$ cat src/rtl/mic_1rnc.sv
// mic_1rnc: one-requester / NUM_C-completer AXI-Stream interconnect.
//
// Request path: each request packet is steered to one completer. The
// completer index comes from the header beat at
// R0I_TDATA[SEL_LSB +: log2(NUM_C)], and that index is held for the rest of
// the packet.
// Response path: response packets from the completers are merged back to the
// requester. Arbitration is round-robin and happens once per packet. The
// merge locks onto the granted completer until that completer's TLAST beat
// is accepted.
//
// Parameters
//   NUM_C    completer port count (2 or 4)
//   SEL_LSB  lowest header-address bit of the completer select field
//
// Ports
//   clk                      sole clock, rising edge
//   reset                    asynchronous, active-low reset
//   R0I_*                    requester request input stream
//   R0O_*                    requester response output stream
//   CO_*                     completer request outputs, completer k at slice k
//   CI_*                     completer response inputs, completer k at slice k
//
// Configuration macro
//   MIC_1RNC_REQ_SLICE_EN    when defined, a 2-entry skid buffer sits on each
//                            completer request output. Request latency becomes
//                            1 cycle, and R0I_TREADY no longer depends on
//                            CO_TREADY in the same cycle.

`ifdef MIC_1RNC_REQ_SLICE_EN
// Two-entry skid buffer for one completer request lane.
// Ready depends only on the occupancy register, which breaks the
// combinational ready path. Two entries keep the lane at full throughput.
module mic_1rnc_skid (
    input  logic        clk,
    input  logic        reset,
    input  logic        in_valid,
    output logic        in_ready,
    input  logic [64:0] in_beat,
    output logic        out_valid,
    input  logic        out_ready,
    output logic [64:0] out_beat
);
    logic [64:0] mem [2];
    logic        rd_ptr, wr_ptr;
    logic [1:0]  cnt;
    logic        push, pop;

    assign in_ready  = (cnt != 2'd2);
    assign out_valid = (cnt != 2'd0);
    assign out_beat  = mem[rd_ptr];
    assign push      = in_valid & in_ready;
    assign pop       = out_valid & out_ready;

    always_ff @(posedge clk or negedge reset) begin
        if (!reset) begin
            rd_ptr <= 1'b0;
            wr_ptr <= 1'b0;
            cnt    <= 2'd0;
        end else begin
            if (push) wr_ptr <= ~wr_ptr;
            if (pop)  rd_ptr <= ~rd_ptr;
            cnt <= cnt + {1'b0, push} - {1'b0, pop};
        end
    end

    // Payload storage carries no reset; occupancy alone decides validity.
    always_ff @(posedge clk) begin
        if (push) mem[wr_ptr] <= in_beat;
    end
endmodule
`endif

module mic_1rnc #(
    parameter int NUM_C   = 2,
    parameter int SEL_LSB = 30
) (
    input  logic                  clk,
    input  logic                  reset,
    input  logic                  R0I_TVALID,
    output logic                  R0I_TREADY,
    input  logic [63:0]           R0I_TDATA,
    input  logic                  R0I_TLAST,
    output logic                  R0O_TVALID,
    input  logic                  R0O_TREADY,
    output logic [63:0]           R0O_TDATA,
    output logic                  R0O_TLAST,
    output logic [NUM_C-1:0]      CO_TVALID,
    input  logic [NUM_C-1:0]      CO_TREADY,
    output logic [64*NUM_C-1:0]   CO_TDATA,
    output logic [NUM_C-1:0]      CO_TLAST,
    input  logic [NUM_C-1:0]      CI_TVALID,
    output logic [NUM_C-1:0]      CI_TREADY,
    input  logic [64*NUM_C-1:0]   CI_TDATA,
    input  logic [NUM_C-1:0]      CI_TLAST
);
    localparam int SW = $clog2(NUM_C);

    // ---------------------------------------------------------------- request
    typedef enum logic {REQ_HDR, REQ_BODY} req_st_t;

    req_st_t        req_st;
    logic [SW-1:0]  req_lat;
    logic [SW-1:0]  hdr_sel;
    logic [SW-1:0]  route;
    logic           req_hs;

    // Upper address bits above the select field are ignored, so the
    // completer windows alias across the address space.
    assign hdr_sel = R0I_TDATA[SEL_LSB +: SW];
    assign route   = (req_st == REQ_BODY) ? req_lat : hdr_sel;
    assign req_hs  = R0I_TVALID & R0I_TREADY;

    always_ff @(posedge clk or negedge reset) begin
        if (!reset) begin
            req_st  <= REQ_HDR;
            req_lat <= '0;
        end else if (req_hs) begin
            // In REQ_BODY, route already equals req_lat, so latching route
            // on every beat is harmless.
            req_lat <= route;
            req_st  <= R0I_TLAST ? REQ_HDR : REQ_BODY;
        end
    end

`ifdef MIC_1RNC_REQ_SLICE_EN
    logic [NUM_C-1:0]       sk_in_vld;
    logic [NUM_C-1:0]       sk_in_rdy;
    logic [NUM_C-1:0][64:0] sk_out;

    always_comb begin
        sk_in_vld        = '0;
        sk_in_vld[route] = R0I_TVALID;
        R0I_TREADY       = sk_in_rdy[route] & reset;
    end

    for (genvar k = 0; k < NUM_C; k++) begin : g_slice
        mic_1rnc_skid u_skid (
            .clk       (clk),
            .reset     (reset),
            .in_valid  (sk_in_vld[k]),
            .in_ready  (sk_in_rdy[k]),
            .in_beat   ({R0I_TLAST, R0I_TDATA}),
            .out_valid (CO_TVALID[k]),
            .out_ready (CO_TREADY[k]),
            .out_beat  (sk_out[k])
        );
        assign CO_TDATA[k*64 +: 64] = sk_out[k][63:0];
        assign CO_TLAST[k]          = sk_out[k][64];
    end
`else
    // Combinational steer. The handshake outputs are gated by reset so that
    // nothing leaks out while reset is held low.
    always_comb begin
        CO_TVALID        = '0;
        CO_TVALID[route] = R0I_TVALID & reset;
        R0I_TREADY       = CO_TREADY[route] & reset;
    end

    for (genvar k = 0; k < NUM_C; k++) begin : g_pass
        assign CO_TDATA[k*64 +: 64] = R0I_TDATA;
        assign CO_TLAST[k]          = R0I_TLAST;
    end
`endif

    // --------------------------------------------------------------- response
    typedef enum logic {RSP_IDLE, RSP_LOCK} rsp_st_t;

    rsp_st_t        rsp_st;
    logic [SW-1:0]  grant;
    logic [SW-1:0]  last_grant;
    logic [SW-1:0]  pick;
    logic [SW-1:0]  idx;

    // Round-robin pick: find the first valid index strictly after
    // last_grant. The loop scans from farthest to nearest so that the
    // nearest candidate is written last and wins. NUM_C is a power of two,
    // so wrapping is just SW-bit truncation.
    always_comb begin
        pick = last_grant;
        idx  = '0;
        for (int i = NUM_C; i >= 1; i--) begin
            idx = last_grant + SW'(i);
            if (CI_TVALID[idx]) pick = idx;
        end
    end

    always_ff @(posedge clk or negedge reset) begin
        if (!reset) begin
            rsp_st     <= RSP_IDLE;
            grant      <= '0;
            last_grant <= SW'(NUM_C - 1);
        end else begin
            case (rsp_st)
                RSP_IDLE: begin
                    if (|CI_TVALID) begin
                        grant  <= pick;
                        rsp_st <= RSP_LOCK;
                    end
                end
                RSP_LOCK: begin
                    if (R0O_TVALID && R0O_TREADY && R0O_TLAST) begin
                        last_grant <= grant;
                        rsp_st     <= RSP_IDLE;
                    end
                end
                default: rsp_st <= RSP_IDLE;
            endcase
        end
    end

    // Output is held off in IDLE; this produces the one-cycle bubble
    // between response packets.
    always_comb begin
        R0O_TVALID = (rsp_st == RSP_LOCK) & CI_TVALID[grant];
        R0O_TDATA  = CI_TDATA[int'(grant)*64 +: 64];
        R0O_TLAST  = CI_TLAST[grant];
        CI_TREADY  = '0;
        if (rsp_st == RSP_LOCK) CI_TREADY[grant] = R0O_TREADY;
    end

endmodule

$ cat config.mk
export PLATFORM = asap7
export DESIGN_NAME = mic_1rnc
export DESIGN_NICKNAME = d
export VERILOG_FILES = /design/src/rtl/mic_1rnc.sv
export SDC_FILE = /design/constraint.sdc
export NUM_CORES = 1
export LEC_CHECK = 0
export BUFFER_PORTS_ARGS = -buffer_cell BUFx2_ASAP7_75t_R
export CORE_AREA = 2 2 11.8 12
export CORNER = BC
export DETAILED_ROUTE_END_ITERATION = 12
export DIE_AREA = 0 0 13.8 14
export HOLD_SLACK_MARGIN = 3.0
export PLACE_DENSITY = 0.88
export SYNTH_ARGS = -nofsm -noshare
export SYNTH_HDL_FRONTEND = slang
export SYNTH_SLANG_ARGS = --single-unit
$ cat constraint.sdc
# times in ps, capacitances in fF
create_clock -name clk -period 315 [get_ports clk]
set_input_delay 15.75 -clock clk [delete_from_list [all_inputs] [get_ports clk]]
set_output_delay 15.75 -clock clk [all_outputs]
set_load 2 [all_outputs]
==> results of run 1 <==
-- flip-flops by register name, indices dropped and copies added (netlist names) --
name / flops
last_grant: 1
grant: 1
req_st: 1
req_lat: 1
rsp_st: 1
-- metrics by stage --
step | instance area [um2] | setup slack, ps | power [mW] | instances
global route | 35.3 | 94.4 | 0.788 | 468
detailed placement | 34.8 | 116 | 0.732 | 461
CTS | 35.3 | 103 | 0.760 | 468
global placement | 34.8 | 120 | 0.724 | 461
finish | 35.3 | 82.0 | 0.753 | 468
floorplan | 27.4 | 165 | 0.556 | 317
-- power by group --
group	internal [mW]	switching [mW]
sequential	0.0399	0.00881
combinational	0.360	0.319
clock	0.0166	0.00935
-- repair_timing --
item                       CTS  global route
hold buffers                 3             0
setup endpoints to repair    0             0
gates resized for setup      0             0
hold endpoints to repair     5             0
-- worst paths after layout --
check / start / endpoint / slack [ps] / depth (start not counted)
worst max register to register: grant$_DFFE_PN0P_ / rsp_st$_DFF_PN0_ / 118 / 6
worst min-delay path: CI_TLAST[0] / last_grant$_DFFE_PN1P_ / 10 / 3
max in group asynchronous: reset / rsp_st$_DFF_PN0_ / 272 / 4
worst max-delay path: grant$_DFFE_PN0P_ / R0O_TDATA[46] / 82 / 4
min in group asynchronous: reset / last_grant$_DFFE_PN1P_ / 13 / 3
worst min register to register: req_lat$_DFFE_PN0P_ / req_lat$_DFFE_PN0P_ / 42 / 1
-- worst register-to-register path, stage by stage (launching register included) --
cell and delay (ps):
DFFASRHQNx1 42, BUFx3 39, AND2x2 43, AOI21x1 14, NOR2x1 16, NAND2x1 14, AND2x2 16
-- Yosys cell counts --
cell	instances	area share, %
OR3x1	1	0.32
AND2x2	68	22
TIEHIx1	1	0.16
AO32x1	1	0.43
DFFASRHQNx1	5	7.0
OR2x6	1	0.64
AND5x2	1	1.1
AOI22x1	2	1.1
INVx1	4	0.64
AOI21x1	2	0.86
AND3x1	5	1.6
AO211x2	1	0.86
NOR2x1	2	0.64
OA21x2	1	0.38
AND4x2	1	0.43
NAND2x1	6	1.9
AO21x1	66	21
BUFx2	144	39
INVx3	1	0.27
-- per-layer routing --
layer,up-vias,track usage [%],part of all wire [%]
M3,273,12.5,38
M4,261,4.87,15
M7,-,0,0
M5,83,6.12,18
M6,2,2.08,2.9
M1,1038,-,-
M2,1266,10.8,26
-- cell usage in the layout, fill, tap and decap left out --
cell type | synthesis | routed
BUFx2 | 144 | 221
AND2x2 | 68 | 68
AO21x1 | 66 | 66
NAND2x1 | 6 | 6
AND3x1 | 5 | 5
DFFASRHQNx1 | 5 | 5
TIEHIx1 | 1 | 5
INVx1 | 4 | 4
AOI21x1 | 2 | 2
NOR2x1 | 2 | 2
AOI22x1 | 2 | 2
INVx3 | 1 | 1
OR2x6 | 1 | 1
AND4x2 | 1 | 1
OR3x1 | 1 | 1
AND5x2 | 1 | 1
AO32x1 | 1 | 1
AO211x2 | 1 | 1
OA21x2 | 1 | 1
BUFx6f | 0 | 1
BUFx3 | 0 | 1
-- area by class of cell --
cell class                      instances  area [um2]  share of cell area [%]
Timing Repair Buffer                  219        16.1                    45.5
Multi-Input combinational cell        158        14.5                    41.1
Tap cell                               72        2.10                    5.95
Sequential cell                         5        1.90                    5.37
Clock buffer                            4       0.292                   0.826
Inverter                                5       0.248                   0.702
Tie cell                                5       0.219                   0.619
-- cell families after synthesis --
family | synth area share [%]
compound gates | 24.8
buf+inv | 39.5
flops | 6.97
other cells | 0.161
simple gates | 28.5
==> reports/qor.yml, run 1 <==
grt.total_usage_pct: 7.08
cts_num_sinks: 5
coreArea_um2: 94.5
grt_overflow: 0
grt_max_degree: 69
slowest_delay_ps: 42
hpwlAfterDp_mm: 1.10
cts_buffer_depth: 2
tritoncts: "built"
drv_cap: 0
root_buffer: "BUFx2"
crit_buf_inv: 3
worst_slew_pin_slew_ps: 165
row_count: 36
final_nets: 600
ys_seq_elements: 5
synth_area_um2: 27.2
wirelength_mm: 1.24
area_growth_pct: 29.9
ys_seq_area_share_pct: 6.97
wl_per_cell_um: 2.64
drt_iter0_drc: 35
syn-instance-count: 313
worstPathMaxFanout: 62
ir_drop_mv: 5.44
initial_core_util_pct: 28.8
cp_cell_sequence: "INVx1, BUFx6f, AO21x1, BUFx2"
drive_gt1_share_pct: 75.0
maxSlewHeadroom_pct: 48.5
fp.dieH_um: 14
io_buffers: 214
insertedDiodeCount: 0
grt_pass1_vias: 2817
first_pass_iters: 2
postCtsSetupRepairBufs: 0
clkTransAtPathRegs_ps: 9
antenna_left: 0
viasPerCell: 6.25
cts_max_level: 1
fillers: 475
p_per_area_mw_per_mm2: 21300
setup_viol: 0
die_w_um: 13.8
period_share_pct: 74.0
period_needed_ps: 233
outcome: "finished clean"
hold_path.class: "input pin to flop"
required_ps: 299
startpoint_type: "flop"
crit_path_end_kind: "output pin"
fmax_mhz: 4290
critical-path-slowest-cell: "DFFASRHQNx1"
fin_tns_setup_ps: 0
yosys_warnings: 1
whs_ps: 10.3
skew_ps: 0.881
cp.arrival_ps: 217
vias: 2923
avgSynthCellArea_um2: 0.0869
grt_first_pass_wirelength_mm: 1.74
final_util_pct: 37.4
path_class: "flop to output pin"
ios: 404
m2_length_um: 320
numCtsBuffers: 3
leakagePower_nw: 21.8
synth_cell_types: 19
die_area_um2: 193
m3WireLength_um: 472
drc: 0
clock_latency_ps: 26
finalHoldViolCount: 0
rsz0062_at_grt: "false"
gp_congestion: 0.557
wl_m4_um: 186
crit_family: "buffers and inverters"
drv_slew: 0
(Power assumes the default switching activity.)
==> run 2, diff against run 1 <==
- CORE_AREA: 2 2 11.8 12 -> unset
- CORE_MARGIN: unset -> 2
- CORE_UTILIZATION: unset -> 26
- DIE_AREA: 0 0 13.8 14 -> unset
- PLACE_DENSITY: 0.88 -> 0.85
- clock period: 315 -> 210 ps (I/O delays scaled with it)
==> run 2 against run 1 <==
Against the previous run: via count shrank 3.3%; global-route usage fell by 0.54 points; total power increased by 50%; sequential share of layout area barely moved; wire length decreased by 1.5%; non-clock buffer count up 1; largest power group unchanged; die area rose by 4.8%; utilization decreased by 2.3 points.
==> reports/qor.yml, run 2 (synthesis gave the netlist of run 1 again) <==
layout.cells.non_filler: 471  # was 468
wl_per_cell_um: 2.58  # was 2.64 um
drv_slew: 0  # unchanged
clock_latency_ps: 26  # about the same
period_share_pct: 96.4
crit_path_end_kind: "output pin"  # unchanged
drv_cap: 0  # unchanged
finalHoldViolCount: 0  # unchanged
cts_buffer_depth: 2  # unchanged
layout_common_cells: "BUFx2, AND2x2, AO21x1"  # unchanged
ir_drop_mv: 8.45  # was 5.44 mV
postCtsSetupRepairBufs: 0  # unchanged
tritoncts: "built"  # unchanged
wirelength_mm: 1.22  # was 1.24 mm
wl_m4_um: 213  # was 186 um
initial_core_util_pct: 26.8  # was 28.8%
clkTransAtPathRegs_ps: 10  # was 9 ps
insertedDiodeCount: 0  # unchanged
design_area_um2: 35.5  # was 35.3 um2
cp.arrival_ps: 192  # was 217 ps
io_buffers: 214  # unchanged
viasPerCell: 6.00  # was 6.25
die_w_um: 14.2  # was 13.8 um
vias: 2827  # was 2923
worst_slack_ps: 7.58  # was 82.0 ps
worst_slew_pin_slew_ps: 74.6  # was 165 ps
period_needed_ps: 202
ios: 404  # unchanged
maxSlewHeadroom_pct: 76.7  # was 48.5%
required_ps: 200  # was 299 ps
cts_max_level: 1  # unchanged
fin_tns_setup_ps: 0  # unchanged
cts_num_sinks: 5  # unchanged
outcome: "finished clean"  # unchanged
worstPathMaxFanout: 35  # was 62
first_pass_iters: 2  # unchanged
layout_commonest_cell: "BUFx2"  # unchanged
final_nets: 601  # was 600
startpoint_type: "flop"  # unchanged
grt.total_usage_pct: 6.54  # was 7.08%
hpwlAfterDp_mm: 1.11  # was 1.10 mm
leakagePower_nw: 21.9  # was 21.8 nW
drc: 0  # unchanged
setup_viol: 0  # unchanged
row_count: 37  # was 36
coreArea_um2: 101  # was 94.5 um2
area_growth_pct: 30.7  # was 29.9%
m3WireLength_um: 433  # was 472 um
grt_first_pass_wirelength_mm: 1.66  # was 1.74 mm
numCtsBuffers: 3  # unchanged
root_buffer: "BUFx2"  # unchanged
grt_pass1_vias: 2856  # was 2817
fmax_mhz: 4940
power_mw: 1.13  # was 0.753 mW
grt_max_degree: 36  # was 69
place_area_um2: 35.1  # was 34.8 um2
die_area_um2: 202  # was 193 um2
hold_path.class: "input pin to flop"  # unchanged
drt_iter0_drc: 71  # was 35
fp.dieH_um: 14.2  # was 14 um
r2r_slack_ps: 49  # was 118 ps
dpl_worst_slack_ps: 41.6  # was 116 ps
path_class: "flop to output pin"  # unchanged
dp_cells: 465  # was 461
skew_ps: 1.51  # was 0.881 ps
rsz0062_at_grt: "false"  # unchanged
m2_length_um: 305  # was 320 um
gp_congestion: 0.548  # was 0.557
routed.top_layer: "M6"
drive_gt1_share_pct: 75.1  # was 75.0%
grt_overflow: 0  # unchanged
antenna_left: 0  # unchanged
p_per_area_mw_per_mm2: 31800  # was 21300 mW/mm2
==> run 2: cell types whose count changed in the layout (fill, tap and decap cells not counted), sizes merged <==
| cell | before | now |
|---|---|---|
| BUF | 223 | 224 |
==> run 2: what timing repair did <==
item	in CTS	in global routing
resized for setup	0	0
hold buffers	2	0
hold endpoints to repair	5	0
==> run 2: metrics by stage <==
| step | hold slack [ps] | util [%] |
|---|---|---|
| floorplan | -15.3 | - |
| global placement | 15.7 | 34.6 |
| detailed placement | 15.7 | 34.6 |
| CTS | 4.12 | 35.0 |
| global route | 4.26 | 35.0 |
| finish | 4.35 | 35.0 |
==> run 2: final cells by class <==
type                    instances  area, um2
clock buffers                   4      0.292
fillers                       509       65.9
inverters                       5      0.248
multi-input cells             158       14.5
flip-flops and latches          5       1.90
well taps                      74       2.16
tie cells                       5      0.219
repair buffers                220       16.2
==> run 2: report_power, final <==
part | leakage [nW] | total [mW] | switching, mW | internal [mW]
registers | 0.623 | 0.0773 | 0.0174 | 0.0598
clock network | 0.174 | 0.0399 | 0.0150 | 0.0249
logic | 21.1 | 1.01 | 0.475 | 0.539
total | 21.9 | 1.13 | 0.507 | 0.624
==> run 2: worst paths after layout <==
check / startpoint / to / depth (start not counted)
max in group asynchronous: reset / last_grant$_DFFE_PN1P_ / 3
min in group asynchronous: reset / grant$_DFFE_PN0P_ / 3
worst max register to register: grant$_DFFE_PN0P_ / rsp_st$_DFF_PN0_ / 6
worst min-delay path: CI_TLAST[0] / last_grant$_DFFE_PN1P_ / 3
worst min register to register: req_lat$_DFFE_PN0P_ / req_lat$_DFFE_PN0P_ / 1
worst max-delay path: grant$_DFFE_PN0P_ / R0O_TDATA[63] / 5
==> run 2: critical path: stages, from the launching register on <==
cell	delay, ps
DFFASRHQNx1	52
INVx1	13
BUFx6f	20
BUFx6f	23
AO21x1	24
BUFx2	16
==> run 2: layer usage <==
layer	up-vias	global-route usage [%]
M7	-	0
M6	0	2.55
M5	92	5.67
M4	233	4.74
M3	267	11.3
M2	1195	9.59
M1	1040	-
